--- config.mk ---
export PLATFORM = ihp-sg13g2
export DESIGN_NAME = muldiv_controller
export DESIGN_NICKNAME = d
export VERILOG_FILES = /design/src/rtl/muldiv_controller.sv
export SDC_FILE = /design/constraint.sdc
export NUM_CORES = 2
export LEC_CHECK = 0
export ABC_AREA = 1
export BUFFER_PORTS_ARGS = -buffer_cell sg13g2_buf_4
export CORE_MARGIN = 35
export CORE_UTILIZATION = 50
export DETAILED_ROUTE_END_ITERATION = 10
export HOLD_SLACK_MARGIN = 0.15
export PLACE_DENSITY_LB_ADDON = 0.15
export SYNTH_ARGS = -nofsm -noshare
export SYNTH_HDL_FRONTEND = slang
export SYNTH_SLANG_ARGS = --single-unit
--- constraint.sdc ---
create_clock -name clk -period 5.2 [get_ports clk]
set_input_delay 0.52 -clock clk [delete_from_list [all_inputs] [get_ports clk]]
set_output_delay 0.52 -clock clk [all_outputs]
set_load 0.05 [all_outputs]
--- src/rtl/muldiv_controller.sv ---
// -----------------------------------------------------------------------------
// muldiv_controller
//
// Multi-cycle multiply/divide sequencer for the execute stage. It owns the
// architectural HI/LO registers and handles MULT/MULTU/DIV/DIVU/MTHI/MTLO/MF
// requests from the execute datapath.
//
// Parameters:
//   DATA_WIDTH : operand and HI/LO width. A divide runs DATA_WIDTH restoring
//                iterations.
//   MUL_CYCLES : number of clock edges from the accept edge to the HI/LO
//                write for a multiply. Legal range is 1..4.
//
// Optional feature (compile-time macro MULDIV_EARLY_OUT_EN):
//   When the macro is defined, DIV/DIVU skip the iteration phase and go
//   straight from the accept edge to FIX in two cases: |rs| < |rt|, or
//   rt == 0. The result is then available one edge after accept.
//   When the macro is undefined, every divide takes DATA_WIDTH+1 edges.
//
// Ports:
//   clk       in   clock
//   rst_n     in   synchronous active-low reset
//   start     in   request valid this cycle
//   op        in   3'b000 NOP, 001 MULT, 010 MULTU, 011 DIV, 100 DIVU,
//                  101 MTHI, 110 MTLO, 111 MF
//   rs        in   operand A (dividend / multiplicand / MT source)
//   rt        in   operand B (divisor / multiplier)
//   flush     in   abort the in-flight operation
//   stall     out  hold the execute stage
//   busy      out  sequencer is not IDLE
//   done      out  one-cycle pulse after a MUL/DIV writes HI/LO
//   hi        out  HI register
//   lo        out  LO register
//   dbg_state out  current FSM state (0 IDLE, 1 MUL, 2 DIV, 3 FIX)
//
// Request handshake:
//   start is the request valid, and stall acts as an inverted ready. A
//   request is taken on a rising edge where start=1 and stall=0. While stall
//   is high, the requester holds start, op, rs and rt stable. flush has
//   priority over start: a request presented together with flush is
//   dropped.
// -----------------------------------------------------------------------------
module muldiv_controller #(
    parameter int DATA_WIDTH = 32,
    parameter int MUL_CYCLES = 2
) (
    input  logic                  clk,
    input  logic                  rst_n,
    input  logic                  start,
    input  logic [2:0]            op,
    input  logic [DATA_WIDTH-1:0] rs,
    input  logic [DATA_WIDTH-1:0] rt,
    input  logic                  flush,
    output logic                  stall,
    output logic                  busy,
    output logic                  done,
    output logic [DATA_WIDTH-1:0] hi,
    output logic [DATA_WIDTH-1:0] lo,
    output logic [1:0]            dbg_state
);

    localparam int W  = DATA_WIDTH;
    localparam int CW = $clog2(DATA_WIDTH + 1);

    localparam logic [2:0] OP_NOP   = 3'b000;
    localparam logic [2:0] OP_MULT  = 3'b001;
    localparam logic [2:0] OP_MULTU = 3'b010;
    localparam logic [2:0] OP_DIV   = 3'b011;
    localparam logic [2:0] OP_DIVU  = 3'b100;
    localparam logic [2:0] OP_MTHI  = 3'b101;
    localparam logic [2:0] OP_MTLO  = 3'b110;

    typedef enum logic [1:0] {
        S_IDLE = 2'd0,
        S_MUL  = 2'd1,
        S_DIV  = 2'd2,
        S_FIX  = 2'd3
    } state_t;

    // -------------------------------------------------------------------------
    // Registers
    // -------------------------------------------------------------------------
    state_t            r_state;
    logic [W-1:0]      r_hi;
    logic [W-1:0]      r_lo;
    logic              r_done;
    logic [CW-1:0]     r_cnt;
    logic [W-1:0]      r_a;        // |multiplicand|
    logic [W-1:0]      r_b;        // |multiplier| or |divisor|
    logic [W-1:0]      r_q;        // dividend shifting out, quotient shifting in
    logic [W-1:0]      r_rem;      // partial remainder
    logic              r_qneg;     // sign of the product / quotient
    logic              r_rneg;     // sign of the remainder (sign of rs)
    logic              r_dz;       // divisor was zero
    logic [W-1:0]      r_rs_orig;  // raw rs, returned in HI on divide by zero

    // -------------------------------------------------------------------------
    // Request decode
    // -------------------------------------------------------------------------
    logic              w_is_mul;
    logic              w_is_div;
    logic              w_signed_op;
    logic              w_accept;
    logic              w_mt_hi;
    logic              w_mt_lo;
    logic              w_rs_neg;
    logic              w_rt_neg;
    logic [W-1:0]      w_rs_abs;
    logic [W-1:0]      w_rt_abs;
    logic              w_early;

    assign w_is_mul    = (op == OP_MULT) || (op == OP_MULTU);
    assign w_is_div    = (op == OP_DIV)  || (op == OP_DIVU);
    assign w_signed_op = (op == OP_MULT) || (op == OP_DIV);

    assign w_accept = (r_state == S_IDLE) && start && !flush && (w_is_mul || w_is_div);
    assign w_mt_hi  = (r_state == S_IDLE) && start && !flush && (op == OP_MTHI);
    assign w_mt_lo  = (r_state == S_IDLE) && start && !flush && (op == OP_MTLO);

    // Magnitudes. Negating the most negative value wraps back to itself. Read
    // as unsigned, that is the correct magnitude, so the signed overflow case
    // needs no special handling.
    assign w_rs_neg = w_signed_op && rs[W-1];
    assign w_rt_neg = w_signed_op && rt[W-1];
    assign w_rs_abs = w_rs_neg ? (~rs + 1'b1) : rs;
    assign w_rt_abs = w_rt_neg ? (~rt + 1'b1) : rt;

`ifdef MULDIV_EARLY_OUT_EN
    // A trivial divide needs no iterations: the quotient is 0 and the
    // remainder is |rs|. Divide by zero is handled in FIX through r_dz.
    assign w_early = w_is_div && ((rt == '0) || (w_rs_abs < w_rt_abs));
`else
    assign w_early = 1'b0;
`endif

    // -------------------------------------------------------------------------
    // Restoring divide step: one quotient bit per edge
    // -------------------------------------------------------------------------
    logic [W:0]        w_trial;
    logic [W:0]        w_diff;
    logic              w_qbit;
    logic [W-1:0]      w_rem_next;

    // r_rem is always below the divisor, so the trial value fits in W+1 bits.
    assign w_trial    = {r_rem, r_q[W-1]};
    assign w_diff     = w_trial - {1'b0, r_b};
    assign w_qbit     = ~w_diff[W];
    assign w_rem_next = w_qbit ? w_diff[W-1:0] : w_trial[W-1:0];

    // -------------------------------------------------------------------------
    // Result formation
    // -------------------------------------------------------------------------
    logic [2*W-1:0]    w_prod_mag;
    logic [2*W-1:0]    w_prod;
    logic [W-1:0]      w_quot;
    logic [W-1:0]      w_remv;
    logic [2*W-1:0]    w_div_res;
    logic [2*W-1:0]    w_result;

    assign w_prod_mag = {{W{1'b0}}, r_a} * {{W{1'b0}}, r_b};
    assign w_prod     = r_qneg ? (~w_prod_mag + 1'b1) : w_prod_mag;
    assign w_quot     = r_qneg ? (~r_q + 1'b1)   : r_q;
    assign w_remv     = r_rneg ? (~r_rem + 1'b1) : r_rem;

    // Divide by zero never traps: LO is all ones and HI returns the raw rs.
    assign w_div_res  = r_dz ? {r_rs_orig, {W{1'b1}}} : {w_remv, w_quot};
    assign w_result   = (r_state == S_MUL) ? w_prod : w_div_res;

    // -------------------------------------------------------------------------
    // FSM: state register
    // -------------------------------------------------------------------------
    state_t            w_next_state;
    logic              w_write_en;
    logic              w_last_mul;
    logic              w_last_div;

    assign w_last_mul = (r_cnt == CW'(MUL_CYCLES - 1));
    assign w_last_div = (r_cnt == CW'(DATA_WIDTH - 1));

    always_ff @(posedge clk) begin
        if (!rst_n) begin
            r_state <= S_IDLE;
        end else begin
            r_state <= w_next_state;
        end
    end

    // -------------------------------------------------------------------------
    // FSM: next state and HI/LO write strobe
    // -------------------------------------------------------------------------
    always_comb begin
        w_next_state = r_state;
        w_write_en   = 1'b0;
        case (r_state)
            S_IDLE: begin
                if (w_accept) begin
                    if (w_is_div) begin
                        w_next_state = w_early ? S_FIX : S_DIV;
                    end else begin
                        w_next_state = S_MUL;
                    end
                end
            end
            S_MUL: begin
                if (w_last_mul) begin
                    w_next_state = S_IDLE;
                    w_write_en   = 1'b1;
                end
            end
            S_DIV: begin
                if (w_last_div) begin
                    w_next_state = S_FIX;
                end
            end
            S_FIX: begin
                w_next_state = S_IDLE;
                w_write_en   = 1'b1;
            end
            default: begin
                w_next_state = S_IDLE;
            end
        endcase
        // A flush abandons whatever is in flight. This includes a write that
        // would have landed on this same edge.
        if (flush) begin
            w_next_state = S_IDLE;
            w_write_en   = 1'b0;
        end
    end

    // -------------------------------------------------------------------------
    // Datapath registers
    // -------------------------------------------------------------------------
    always_ff @(posedge clk) begin
        if (!rst_n) begin
            r_hi      <= '0;
            r_lo      <= '0;
            r_done    <= 1'b0;
            r_cnt     <= '0;
            r_a       <= '0;
            r_b       <= '0;
            r_q       <= '0;
            r_rem     <= '0;
            r_qneg    <= 1'b0;
            r_rneg    <= 1'b0;
            r_dz      <= 1'b0;
            r_rs_orig <= '0;
        end else begin
            r_done <= w_write_en;

            // A result write and an MT write can never coincide. Results are
            // written only when leaving MUL/FIX, and MT writes only in IDLE.
            if (w_write_en) begin
                r_hi <= w_result[2*W-1:W];
                r_lo <= w_result[W-1:0];
            end else begin
                if (w_mt_hi) r_hi <= rs;
                if (w_mt_lo) r_lo <= rs;
            end

            // The counter runs only while the FSM stays in MUL or DIV. Leaving
            // either state (finish, flush) or being elsewhere clears it.
            if ((w_next_state == r_state) &&
                ((r_state == S_MUL) || (r_state == S_DIV))) begin
                r_cnt <= r_cnt + 1'b1;
            end else begin
                r_cnt <= '0;
            end

            if (w_accept) begin
                r_a       <= w_rs_abs;
                r_b       <= w_rt_abs;
                r_qneg    <= w_rs_neg ^ w_rt_neg;
                r_rneg    <= w_rs_neg;
                r_dz      <= (rt == '0);
                r_rs_orig <= rs;
                r_q       <= w_early ? '0 : w_rs_abs;
                r_rem     <= w_early ? w_rs_abs : '0;
            end else if (r_state == S_DIV) begin
                r_rem <= w_rem_next;
                r_q   <= {r_q[W-2:0], w_qbit};
            end
        end
    end

    // -------------------------------------------------------------------------
    // Outputs
    // -------------------------------------------------------------------------
    assign busy      = (r_state != S_IDLE);
    assign stall     = busy && start && (op != OP_NOP);
    assign done      = r_done;
    assign hi        = r_hi;
    assign lo        = r_lo;
    assign dbg_state = r_state;

endmodule

==> reports/metrics.yaml <==
run_status:
  outcome: "finished with violations"
  failed_checks: "setup timing"
min_path:
  min_from: "r_cnt[0]$_SDFF_PN0_"
  min_to: "r_cnt[0]$_SDFF_PN0_"
  holdCritPathClass: "reg -> reg"
  whs_path_depth: 1
synth:
  yosys-top-cells-area: "xor2_1, xnor2_1, nand2_1"
  synthDominantCellAreaShare_pct: 16.1
  synth_area_per_cell_um2: 10.6
  yosys_register_bits: 235
  synth.largest_area_cell: "xor2_1"
  synthCells: 9166
  yosysSeqAreaShare_pct: 11.9
  ys_types: 35
  syn_area_mm2: 0.0969
  yosysWarnings: 1
power:
  power_mw: 6.52
  static-leakage-power_nw: 4700
  ir_drop_uv: 4090
  p_per_area_mw_per_mm2: 52.3
floorplanning:
  ios: 140
  taps: 0
  start_util_pct: 50.7
  core_area_mm2: 0.191
  die_w_um: 510
  die_area_mm2: 0.260
  row_count: 115
  die_h_um: 510
critical_path:
  cp_top_family: "simple AND/OR/NAND/NOR gates"
  crit_slowest_cell: "dfrbpq_2"
  cp-start-kind: "flip-flop"
  cp-end-kind: "flip-flop"
  cp_max_fo: 8
  worstPathRequired_ns: 5.34
  cp.buffers_inverters: 13
  r2r_slack_ns: -0.90
  cp_common_cell: "nand2_2"
  crit_arrival_ns: 6.24
  reg2reg_to: "hi[26]$_SDFFE_PN0P_"
  slowest_delay_ns: 0.21
  r2r_cells: 67
  r2r-start: "r_b[3]$_SDFFE_PN0P_"
  critPathKind: "reg -> reg"
global_route:
  grt_max_degree: 9
  grt_pass1_wl_um: 397000
  grt_overflow_total: 0
  track_usage_pct: 12.4
  antenna_found_initial: 0
  first_global_vias: 61500
sta:
  clock_skew_ns: 0.0178
  drv_fanout: 0
  relSlewSlack_pct: 72.8
  setup_slack_ns: -0.898
  tightest_slew_ns: 0.683
  period_share_pct: 117
  slew_viol_final: 0
  fmax_mhz: 164
  final-hold-violation-count: 0
  final.min_clock_period_ns: 6.10
  rsz0062_at_grt: "yes"
  setup_viol: 32
  hold_ws_ns: 0.292
place:
  dp_hpwl_um: 224000
  io_buffers: 139
  gp_congestion: 0.519
clocking:
  clk_latency_ns: 0.28
  clock_path_buffers: 3
  cts_htree_levels: 3
  cts_made_buffers: 39
  root_buffer: "buf_16"
  cts.sinks: 235
  cts_tree: "done"
  clk_pin_slew_ns: 0.03
detailed_routing:
  firstDrtPassIters: 6
  viasPerCell: 5.35
  dr_total_vias: 65800
  drt_iter0_markers: 3914
  wire_per_inst_um: 21.1
  routed_wl_um: 259000
  drc: 0
  ant_nets: 0
final_layout:
  syn_to_final_growth_pct: 28.6
  seqCellArea_mm2: 0.0115
  antenna_cells: 0
  finalCoreUtilization_pct: 65.2
  multi_input_area_mm2: 0.0763
  n_fill_cell: 11000
  nets: 12400
  final_layout_size_suffix_gt1_share_pct: 6.60
run:
  cap_violations: 0
## metal layers
| layer | GRT usage, % | up-vias | share of wire [%] | wire length, um |
|---|---|---|---|---|
| Metal5 | 0.0286 | - | 0.13 | 337 |
| Metal4 | 0.717 | 39 | 7.4 | 19100 |
| Metal3 | 18.4 | 2431 | 39 | 102000 |
| Metal2 | 31.8 | 28700 | 53 | 137000 |
| Metal1 | - | 34700 | - | - |
## worst max-delay path by stage
stage	startpoint	to	slack (ns)	cells past startpoint
2_1_floorplan	r_b[4]$_SDFFE_PN0P_	hi[30]$_SDFFE_PN0P_	-0.17	64
3_3_place_gp	r_a[1]$_SDFFE_PN0P_	hi[30]$_SDFFE_PN0P_	-0.62	46
3_5_place_dp	r_a[3]$_SDFFE_PN0P_	hi[28]$_SDFFE_PN0P_	-1.05	50
4_1_cts	r_b[4]$_SDFFE_PN0P_	lo[13]$_SDFFE_PN0P_	-0.61	73
5_1_grt	r_b[3]$_SDFFE_PN0P_	hi[28]$_SDFFE_PN0P_	-1.42	66
6_report	r_b[3]$_SDFFE_PN0P_	hi[26]$_SDFFE_PN0P_	-0.90	67
## cell usage in the layout, fill, tap and decap left out, drive strengths merged, types with 48 or more instances in the layout
cell type,count
xor2,1076
xnor2,902
nor2,871
nand3,199
o21ai,459
nand2b,314
nor2b,255
tiehi,235
nand2,1886
a21oi,884
and2,239
inv,895
nor3,48
dfrbpq,235
buf,3413
a21o,187
a22oi,112
## per-stage QoR
stage	cells	instance area [um2]	setup slack [ns]	setup TNS, ns
6_report	12300	125000	-0.898	-19.74
5_1_grt	12300	125000	-1.42	-40.50
4_1_cts	12200	123000	-0.609	-12.00
3_5_place_dp	12000	120000	-1.05	-29.64
3_3_place_gp	12000	120000	-0.615	-11.56
2_1_floorplan	9400	98600	-0.168	-0.956
## cell families after synthesis
family                    after synthesis  synth area share, %
and+or+nand+nor                      3874                 31.8
AOI/OAI and AO/OA                    1661                 16.6
DFF                                   235                 11.9
other                                   1              0.00749
buffers and inverters                1417                 10.1
xor gates and xnor gates             1978                 29.6
## synthesized netlist by cell type, drive strengths merged
| library cell | count |
|---|---|
| a21o | 187 |
| a21oi | 884 |
| a221oi | 19 |
| a22oi | 112 |
| and2 | 239 |
| and3 | 6 |
| buf | 524 |
| dfrbpq | 235 |
| inv | 893 |
| nand2 | 1886 |
| nand2b | 314 |
| nand3 | 199 |
| nand3b | 20 |
| nand4 | 12 |
| nor2 | 871 |
| nor2b | 255 |
| nor3 | 48 |
| nor4 | 11 |
| o21ai | 459 |
| or2 | 13 |
| tiehi | 1 |
| xnor2 | 902 |
| xor2 | 1076 |
## final cells by class
type | count | area share (%)
clock inverter | 2 | 0.0131
clock buffer | 41 | 1.49
inverter | 893 | 3.94
multi-input combinational | 7513 | 61.3
timing repair buffer | 3372 | 22.6
sequential | 235 | 9.27
tie | 235 | 1.37
## power breakdown
part | switching (mW) | total (mW) | internal (mW)
Combinational | 1.20 | 2.16 | 0.949
Sequential | 0.0460 | 2.57 | 2.53
Clock | 0.633 | 1.79 | 1.15
## sequential cells by signal (all words and copies together), names as in the netlist
register / flops
dbg_state: 2
done: 1
hi: 32
lo: 32
r_a: 32
r_b: 32
r_cnt: 6
r_dz: 1
r_q: 32
r_qneg: 1
r_rem: 32
r_rneg: 1
r_rs_orig: 31
## timing repair
action / 4_1_cts / 5_1_grt
setup buffers: 139 / 117
pin swaps: 77 / 215
hold buffers: 0 / 0
resized for setup: 70 / 201
setup endpoints to repair: 68 / 71
cloned: 0 / 0
No activity file was read; power rests on OpenSTA's default activity.
